==> config.mk <==
export PLATFORM = asap7
export DESIGN_NAME = instr_fetch
export DESIGN_NICKNAME = d
export VERILOG_FILES = /design/src/rtl/instr_fetch.sv
export SDC_FILE = /design/constraint.sdc
export NUM_CORES = 1
export LEC_CHECK = 0
export ABC_AREA = 1
export BUFFER_PORTS_ARGS = -buffer_cell BUFx2_ASAP7_75t_R
export CAP_MARGIN = 10
export CELL_PAD_IN_SITES_DETAIL_PLACEMENT = 1
export CELL_PAD_IN_SITES_GLOBAL_PLACEMENT = 1
export CORE_MARGIN = 1.2
export CORE_UTILIZATION = 45
export CORNER = TC
export CTS_CLUSTER_DIAMETER = 15
export DETAILED_ROUTE_END_ITERATION = 12
export GPL_TIMING_DRIVEN = 0
export PLACE_DENSITY_LB_ADDON = 0.08
export RECOVER_POWER = 25
export SYNTH_ARGS = -nofsm -noshare
export SYNTH_HDL_FRONTEND = slang
export SYNTH_SLANG_ARGS = --single-unit
export TNS_END_PERCENT = 50
==> constraint.sdc <==
# times in ps, capacitances in fF
create_clock -name clk -period 765 [get_ports clk]
set_input_delay 76.5 -clock clk [delete_from_list [all_inputs] [get_ports clk]]
set_output_delay 76.5 -clock clk [all_outputs]
set_load 0.5 [all_outputs]
==> src/rtl/instr_fetch.sv <==
// Instruction fetch stage: PC, instruction memory address, and a
// valid/ready output register toward decode with redirect and halt.
module instr_fetch #(
  parameter int ADDR_SIZE = 32,
  parameter int INSTR_WIDTH = 32,
  parameter logic [ADDR_SIZE-1:0] RESET_PC = '0,
  parameter logic [ADDR_SIZE-1:0] PC_INCR = 4,
  parameter logic [INSTR_WIDTH-1:0] HALT_INSTR = 'h0000000D
) (
  input  logic                   clk,
  input  logic                   rst,
  input  logic                   fetch_en,
  output logic [ADDR_SIZE-1:0]   imem_addr,
  input  logic [INSTR_WIDTH-1:0] imem_instr,
  input  logic                   redirect,
  input  logic [ADDR_SIZE-1:0]   redirect_pc,
  output logic                   out_valid,
  input  logic                   out_ready,
  output logic [INSTR_WIDTH-1:0] out_instr,
  output logic [ADDR_SIZE-1:0]   out_pc,
  output logic [ADDR_SIZE-1:0]   out_pc_next,
  output logic                   halted
);

  typedef enum logic [1:0] {
    IDLE = 2'd0,
    RUN  = 2'd1,
    HALT = 2'd2
  } state_t;

  state_t               state;
  logic [ADDR_SIZE-1:0] pc;
  logic                 load;
  logic                 is_halt;

  assign load        = !out_valid || out_ready;
  assign is_halt     = (imem_instr == HALT_INSTR);
  assign imem_addr   = pc;
  assign out_pc_next = out_pc + PC_INCR;
  assign halted      = (state == HALT);

  // PC, state and output register; redirect overrides every state
  always_ff @(posedge clk or posedge rst) begin
    if (rst) begin
      pc        <= RESET_PC;
      state     <= IDLE;
      out_valid <= 1'b0;
      out_instr <= '0;
      out_pc    <= '0;
    end else if (redirect) begin
      pc        <= redirect_pc;
      out_valid <= 1'b0;
      state     <= RUN;
    end else begin
      unique case (state)
        IDLE: begin
          if (fetch_en) state <= RUN;
        end
        RUN: begin
          if (load) begin
            out_valid <= 1'b1;
            out_instr <= imem_instr;
            out_pc    <= pc;
            if (is_halt) state <= HALT;
            else         pc    <= pc + PC_INCR;
          end
        end
        HALT: begin
          if (out_ready) out_valid <= 1'b0;
        end
        default: state <= IDLE;
      endcase
    end
  end

endmodule
==> flow_summary.ini, run 1 <==
[pwr]
power_mw = 0.470
ir_worst_vdd_mv = 1.19
powerDensity_nw_per_um2 = 3870
power_leakage_nw = 78.5

[min_path]
min_path_cells = 2
hp-start = redirect_pc[1]
hold_path.class = in -> reg
min_to = imem_addr[1]$_DFFE_PP0P_

[critical_path]
crit_type = reg -> out
regToRegSetupSlack_ps = 403
reg2reg_from = imem_addr[2]$_DFFE_PP0P_
arrival_ps = 418
cp_max_fo = 6
setup.worst_path.end_class = primary output
crit_slowest_cell = DFFASRHQNx1
rr_endpoint = imem_addr[31]$_DFFE_PP0P_
crit_required_ps = 689
cp_slowest_stage_delay_ps = 76
rr_worst_depth = 8
crit_top_cell = NOR2x1
cp-start-kind = register
crit_path_cell_trace = NOR2x1, AND3x1, NAND3x1, NOR2x1, NAND2x1, INVx3, AOI21x1, NOR2x1, BUFx2

[floorplan]
fp.dieW_um = 17.1
io_pins = 199
rows = 54
core-area_um2 = 214
dieArea_um2 = 294
start_util = 0.456
die_y_um = 17.1

[final_layout]
final_cell_count_no_fill = 1200
n_fill_cell = 1741
seqCellArea_um2 = 37.5
drive_gt1_frac = 0.299
syn_to_final_growth_pct = 24.3
fin_nets = 1156
multiInputGateArea_um2 = 51.6
final_core_util = 0.567
antenna_cells = 0

[cts]
post-cts-setup-buffers = 0
cts_tree = done
clk_pin_slew_ps = 31
htreeDepth = 3
post_cts_resized = 0
clk_latency_ps = 67
cts_hold_buffers = 0
clk_path_buf_depth = 2
cts_sinks = 99
clockRootBuffer = BUFx4
cts_buffers = 9

[grt]
grt_pass1_wl_um = 4050
grt_max_degree = 43
grt_pass1_vias = 7646
overflow = 0
grt_util_all_layers = 0.108

[logic_synthesis]
synthTopCellsByCount = INVx1 (124), NOR2x1 (110), DFFASRHQNx1 (99)
syn_area_um2 = 97.7
yosysTopAreaCellShare = 0.384
ys_ff_latch = 99
synth_cells = 779
ys.flop_type = DFFASRHQNx1
yosysMostFrequentCell = INVx1
ys_warn_count = 1
ys_seq_area_frac = 0.384
synth.distinct_cells = 30
async_reset_ff_frac = 1.00
synth.area.top_cells = DFFASRHQNx1 (38%), NOR2x1 (9.9%), AND3x1 (7.7%), AO21x1 (7.7%), NAND2x1 (6.5%)
synth_area_per_cell_um2 = 0.125
yosys.area.top_type = DFFASRHQNx1

[route]
route.m4.wl_um = 259
final_antenna_net_count = 0
wl_um = 2630
wl_m3_um = 1270
drc = 0
drt-pass1-iter-count = 3
top_layer = M5
wl_m2_um = 993
drt-initial-drc-count = 124
wl_per_cell_um = 2.19
routed-via-count = 7896
vias_per_cell = 6.58

[timing]
period_share = 0.646
tns_ps = 0
fin_crit_ps = 494
fin_hold_ws_ps = 22.9
finalHoldViolations = 0
max_slew_margin = 0.251
max_freq_mhz = 2020
final.setup_skew_ps = 4.90
timing.final.max_slew_violations = 0
setup_violations = 0
tightest_slew_ps = 240
rsz0062_at_grt = no

[outcome]
status = complete, no violations

[placed_design]
portBuffers = 197
place.gp.congestion = 0.551
placedCellCount = 1184
dp_hpwl_um = 2100

[job]
max-cap-violations = 0
==> logic make-up after synthesis <==
logic type      Yosys count  share of synthesized area
compound gates          149                      0.154
xor+xnor                 36                     0.0591
buf+inv                 165                     0.0876
flops                    99                      0.384
other cells               1                   0.000448
simple gates            329                      0.315
==> cell type report <==
cell class,instances,area share
multi-input combinational,514,0.425
sequential,99,0.309
timing repair buffer,199,0.120
inverter,129,0.0474
tie,99,0.0357
tap,108,0.0259
buffer,36,0.0231
clock buffer,13,0.0125
clock inverter,3,0.00204
==> flip-flops by register name, summed over array words and instances (netlist names) <==
| register | count |
|---|---|
| out_pc | 32 |
| imem_addr | 32 |
| out_instr | 32 |
| out_valid | 1 |
| state | 2 |
==> placed cells by master (no fill, tap or decap), types with 3 or more instances in the layout <==
| master | count |
|---|---|
| NOR2x1 | 110 |
| NOR3x1 | 5 |
| BUFx4 | 9 |
| OR2x2 | 4 |
| NAND2x1 | 73 |
| NAND3x1 | 18 |
| BUFx2 | 232 |
| AND2x2 | 22 |
| DFFASRHQNx1 | 99 |
| AND4x1 | 3 |
| INVx3 | 5 |
| AOI21x1 | 30 |
| INVx1 | 124 |
| OAI21x1 | 24 |
| AO21x1 | 86 |
| BUFx8 | 3 |
| XOR2x2 | 36 |
| AND3x1 | 86 |
| TIEHIx1 | 99 |
| OA21x2 | 4 |
==> report_power, final <==
| part | internal [mW] | total (mW) | switching (mW) |
|---|---|---|---|
| registers | 0.161 | 0.184 | 0.0225 |
| logic | 0.0961 | 0.195 | 0.0993 |
| clock network | 0.0376 | 0.0907 | 0.0531 |
==> per-stage QoR <==
stage	worst slack, ps	cell area [µm²]
final	271	121
after global routing	252	121
after CTS	268	122
after detailed placement	348	120
after floorplan	413	102
after global placement	317	119
==> critical path: cells and delay by family (launching register included) <==
kind                   cells  cell delay [ps]
and+or+nand+nor            6              209
DFF                        1               76
AOI/OAI and AO/OA          1               17
buffers and inverters      2               42
==> how the worst max path moves through the flow <==
stage	from	end	slack (ps)	depth (start not counted)
after global routing	out_pc[2]$_DFFE_PP0P_	out_pc_next[27]	252	9
after floorplan	out_pc[11]$_DFFE_PP0P_	out_pc_next[25]	413	10
after global placement	rst	out_pc[4]$_DFFE_PP0P_	317	2
final	out_pc[2]$_DFFE_PP0P_	out_pc_next[31]	271	9
after detailed placement	out_pc[2]$_DFFE_PP0P_	out_pc_next[31]	348	9
after CTS	out_pc[2]$_DFFE_PP0P_	out_pc_next[31]	268	9
==> routing by layer <==
layer,track usage,vias up
M2,0.236,4349
M5,0.0327,0
M4,0.0404,116
M1,-,2973
M6,0,0
M3,0.217,458
M7,0,-
No activity file was read; power rests on OpenSTA's default activity.
==> run 2, diff against run 1 <==
- ABC_AREA: 1 -> 0
- CORE_UTILIZATION: 45 -> 37
- clock period: 765 -> 400 ps (I/O delays scaled with it)
==> flow_summary.ini, run 2 <==
[outcome]
status = complete, but fails checks
violations = negative setup slack

[final_layout]
mostFrequentLayoutCells = BUFx2 (277), INVx1 (111), DFFASRHQNx1 (99), TIEHIx1 (99), AO21x1 (90)
final_area_um2 = 115
drive_gt1_frac = 0.487
final_core_util = 0.510
fin_nets = 1074
final_cell_count_no_fill = 1119
antenna_cells = 0
final_common_cell = BUFx2
syn_to_final_growth_pct = 33.8
n_fill_cell = 1698

[route]
wl_per_cell_um = 2.35
drc = 0
route.m4.wl_um = 238
drt-initial-drc-count = 117
final_antenna_net_count = 0
vias_per_cell = 6.76
wl_um = 2630
routed-via-count = 7568
drt-pass1-iter-count = 4
wl_m2_um = 981
wl_m3_um = 1290

[logic_synthesis]
synth_area_per_cell_um2 = 0.136
async_reset_ff_frac = 1.00
synth.distinct_cells = 32
ys_seq_area_frac = 0.439
ys_warn_count = 1
syn_area_um2 = 85.6
synth-adder-area-share = 0
synth.area.top_cells = DFFASRHQNx1 (44%), AO21x1 (9.2%), OA21x2 (8.5%), INVx1 (5.7%), XNOR2x2 (4.9%)
ys.flop_type = DFFASRHQNx1
synth_compound_area_frac = 0.256
ys_ff_latch = 99
synth_cells = 629
yosys.area.top_type = DFFASRHQNx1
yosysMostFrequentCell = INVx1
synth-simple-area-share = 0.162
yosysTopAreaCellShare = 0.439
synth_xor_xnor_area_share = 0.0526
synth_comb_area_leader = compound AO/OA/AOI/OAI gates
synthTopCellsByCount = INVx1 (111), DFFASRHQNx1 (99), AO21x1 (90)

[timing]
setup_ws_ps = -50.6
fin_hold_ws_ps = 3.21
max_slew_margin = 0.00176
period_share = 1.13
tns_ps = -500
fin_crit_ps = 451
finalHoldViolations = 0
timing.final.max_slew_violations = 0
final.setup_skew_ps = 6.01
rsz0062_at_grt = yes
max_freq_mhz = 2220
setup_violations = 18
tightest_slew_ps = 319

[critical_path]
cp-start-kind = register
regToRegSetupSlack_ps = 27
rr_endpoint = imem_addr[28]$_DFFE_PP0P_
startpoint = out_pc[3]$_DFFE_PP0P_
crit_type = reg -> out
cp_max_fo = 3
crit_required_ps = 360
rr_worst_depth = 7
reg2reg_from = imem_addr[3]$_DFFE_PP0P_
setup.worst_path.end_class = primary output
crit_end = out_pc_next[31]
arrival_ps = 411

[floorplan]
die_y_um = 17.6
fp.dieW_um = 17.6
start_util = 0.381
rows = 55
core-area_um2 = 225
dieArea_um2 = 310
io_pins = 199

[placed_design]
placedCellCount = 1037
dp_hpwl_um = 1990
place_area_um2 = 108
portBuffers = 198
place.gp.congestion = 0.548
pre_cts_ws_ps = -20.0

[cts]
clk_path_buf_depth = 2
clk_latency_ps = 69
clk_pin_slew_ps = 32
cts_sinks = 99
htreeDepth = 3
cts_buffers = 9
clockRootBuffer = BUFx4
cts_tree = done

[pwr]
powerDensity_nw_per_um2 = 6590
power_leakage_nw = 79.8
power_mw = 0.754
ir_worst_vdd_mv = 1.85

[min_path]
hold_path.class = in -> reg

[grt]
overflow = 0
grt_max_degree = 38
grt_pass1_wl_um = 3980
grt_pass1_vias = 7375
grt_util_all_layers = 0.102

[job]
max-cap-violations = 0
## run 2: cell count changes after synthesis, moves of 24 or more
cell and delta:
OR4x1 +24, NOR2x1 -94, OR3x1 +27, AOI21x1 -29, XOR2x2 -35, XNOR2x2 +26, OA21x2 +67, AND3x1 -82
NAND2x1 -64
## run 2: how the worst min path moves through the flow
stage,start,to,slack [ps],depth (start not counted)
final,redirect_pc[1],imem_addr[1]$_DFFE_PP0P_,3,3
after floorplan,redirect_pc[11],imem_addr[11]$_DFFE_PP0P_,50,2
after detailed placement,imem_instr[8],out_instr[8]$_DFFE_PP0P_,69,2
after global routing,redirect_pc[2],imem_addr[2]$_DFFE_PP0P_,0.2,3
after CTS,redirect_pc[21],imem_addr[21]$_DFFE_PP0P_,0.7,3
after global placement,imem_instr[11],out_instr[11]$_DFFE_PP0P_,68,2
## run 2: power breakdown
| group | internal [mW] | leakage, nW | switching [mW] |
|---|---|---|---|
| clock network | 0.0561 | 1.74 | 0.101 |
| registers | 0.290 | 18.1 | 0.0300 |
| logic | 0.158 | 59.9 | 0.120 |
| total | 0.504 | 79.8 | 0.251 |
## run 2: what timing repair did
action / CTS / global route
hold buffers: 49 / 3
resized for setup: 11 / 5
pin swaps: 16 / 14
endpoints found under the hold margin: 84 / 3
setup buffers: 10 / 7
setup endpoints to repair: 16 / 18
## run 2: area by class of cell
class	instances	area, µm²	area share
buffer	37	2.71	0.0237
clock buffer	11	1.17	0.0102
clock inverter	4	0.321	0.00280
inverter	111	4.86	0.0424
multi-input combinational	379	40.3	0.351
sequential	99	37.5	0.328
tap	110	3.21	0.0280
tie	99	4.33	0.0378
timing repair buffer	269	20.1	0.176
## run 2: cells by family after synthesis
kind of cell           Yosys count
flip-flops                      99
AND/OR/NAND/NOR                146
other                            1
XOR/XNOR                        28
buffers and inverters          150
AO/OA/AOI/OAI                  205
## run 2: worst max-delay path: stages (launching register included)
cell and delay, ps:
DFFASRHQNx1 67, OR5x1 58, OR4x1 51, OR4x1 50, OR4x1 47, NOR2x1 15, XNOR2x2 36, BUFx3 17
## run 2: layer usage
metal,share of wire,vias to the layer above,GRT usage
M6,0,0,0
M4,0.090,133,0.0301
M5,0.048,2,0.0342
M2,0.37,4172,0.221
M1,-,2770,-
M7,0,-,0
M3,0.49,491,0.212
==> run 3, diff against run 2 <==
- SKIP_CTS_REPAIR_TIMING: default -> 1
==> flow_summary.ini, run 3 (synthesized netlist as in run 2, its figures left out) <==
[outcome]
status = complete, but fails checks
violations = max-slew violations, negative setup slack

[timing]
max_freq_mhz = 2080
fin_hold_ws_ps = 3.80
finalHoldViolations = 0
timing.final.max_slew_violations = 19
final.setup_skew_ps = 5.29
tns_ps = -738
fin_crit_ps = 481
tightest_slew_ps = 321
setup_violations = 14
period_share = 1.20
max_slew_margin = -0.00350
setup_ws_ps = -80.7
rsz0062_at_grt = yes

[pwr]
ir_worst_vdd_mv = 1.85
power_mw = 0.753
power_leakage_nw = 79.8
powerDensity_nw_per_um2 = 6580

[cts]
clk_latency_ps = 68
clk_path_buf_depth = 2
cts_tree = done
cts_buffers = 9
clockRootBuffer = BUFx4
clk_pin_slew_ps = 30
htreeDepth = 3
cts_sinks = 99

[grt]
grt_max_degree = 38
grt_pass1_vias = 7018
grt_util_all_layers = 0.0970
grt_pass1_wl_um = 3780
overflow = 0

[route]
drt-pass1-iter-count = 4
vias_per_cell = 6.80
wl_per_cell_um = 2.32
drc = 0
routed-via-count = 7599
drt-initial-drc-count = 108
final_antenna_net_count = 0
wl_um = 2600

[placed_design]
portBuffers = 198
dp_hpwl_um = 1990
placedCellCount = 1037
place.gp.congestion = 0.548

[critical_path]
crit_slowest_cell = DFFASRHQNx1
setup.worst_path.end_class = primary output
arrival_ps = 441
cp_max_fo = 7
crit_path_cell_trace = OR5x1, OR4x1, BUFx3, OR4x2, OR4x1, NOR2x1, XNOR2x2, BUFx3
cp-start-kind = register
critPathBufInv = 2
cp_slowest_stage_delay_ps = 71
path_delay_family = simple AND/OR/NAND/NOR gates
crit_type = reg -> out
crit_required_ps = 360

[floorplan]
die_y_um = 17.6
dieArea_um2 = 310
core-area_um2 = 225
rows = 55
start_util = 0.381
fp.dieW_um = 17.6
io_pins = 199

[job]
max-cap-violations = 0

[final_layout]
syn_to_final_growth_pct = 33.7
fin_nets = 1073
final_cell_count_no_fill = 1118
drive_gt1_frac = 0.487
final_common_cell = BUFx2
antenna_cells = 0
final_core_util = 0.510
mostFrequentLayoutCells = BUFx2 (276), INVx1 (111), DFFASRHQNx1 (99), TIEHIx1 (99), AO21x1 (90)

[min_path]
hold_path.class = in -> reg
[run 3: path summary, 6_finish.rpt]
path                                     startpoint                         to  slack (ps)  depth (start not counted)
setup reg to reg           imem_addr[3]$_DFFE_PP0P_  imem_addr[29]$_DFFE_PP0P_          27                          7
max in group asynchronous                       rst     out_pc[14]$_DFFE_PP0P_          61                          5
hold / removal                       redirect_pc[2]   imem_addr[2]$_DFFE_PP0P_           4                          3
setup / recovery              out_pc[4]$_DFFE_PP0P_            out_pc_next[31]         -81                          8
min in group asynchronous                       rst  out_instr[15]$_DFFE_PP0P_          61                          3
hold reg to reg            imem_addr[0]$_DFFE_PP0P_   imem_addr[0]$_DFFE_PP0P_          72                          2
[run 3: worst reg2reg max path: stages, from the launching register on]
cell and delay [ps]:
DFFASRHQNx1 79, OR4x2 64, OR3x1 38, OR5x1 51
BUFx3 28, OR3x1 38, OR5x1 51, AO31x2 22
[run 3: area by class of cell]
| class | instances | area, µm² |
|---|---|---|
| flip-flops and latches | 99 | 37.5 |
| repair buffers | 266 | 19.8 |
| plain buffers | 39 | 2.95 |
| well taps | 110 | 3.21 |
| inverters | 111 | 4.86 |
| fillers | 1697 | 110 |
| clock inverters | 4 | 0.321 |
| clock buffers | 11 | 1.17 |
| multi-input cells | 379 | 40.3 |
| tie cells | 99 | 4.33 |
[run 3: power breakdown]
group / internal (mW) / total (mW) / switching [mW]
combinational: 0.156 / 0.275 / 0.119
sequential: 0.290 / 0.321 / 0.0309
clock: 0.0561 / 0.157 / 0.101
[run 3: metal layers]
layer | routed length (µm) | track usage | share of wire
M7 | 0 | 0 | 0
M6 | 0 | 0 | 0
M5 | 125 | 0.0362 | 0.048
M4 | 229 | 0.0284 | 0.088
M3 | 1270 | 0.196 | 0.49
M2 | 969 | 0.215 | 0.37
[run 3: through the flow]
step / area [µm²] / setup slack, ps
after floorplan: 89.9 / 29.3
after global placement: 107 / -18.9
after detailed placement: 108 / -20.0
after CTS: 110 / -99.3
after global routing: 114 / -95.9
final: 114 / -80.7
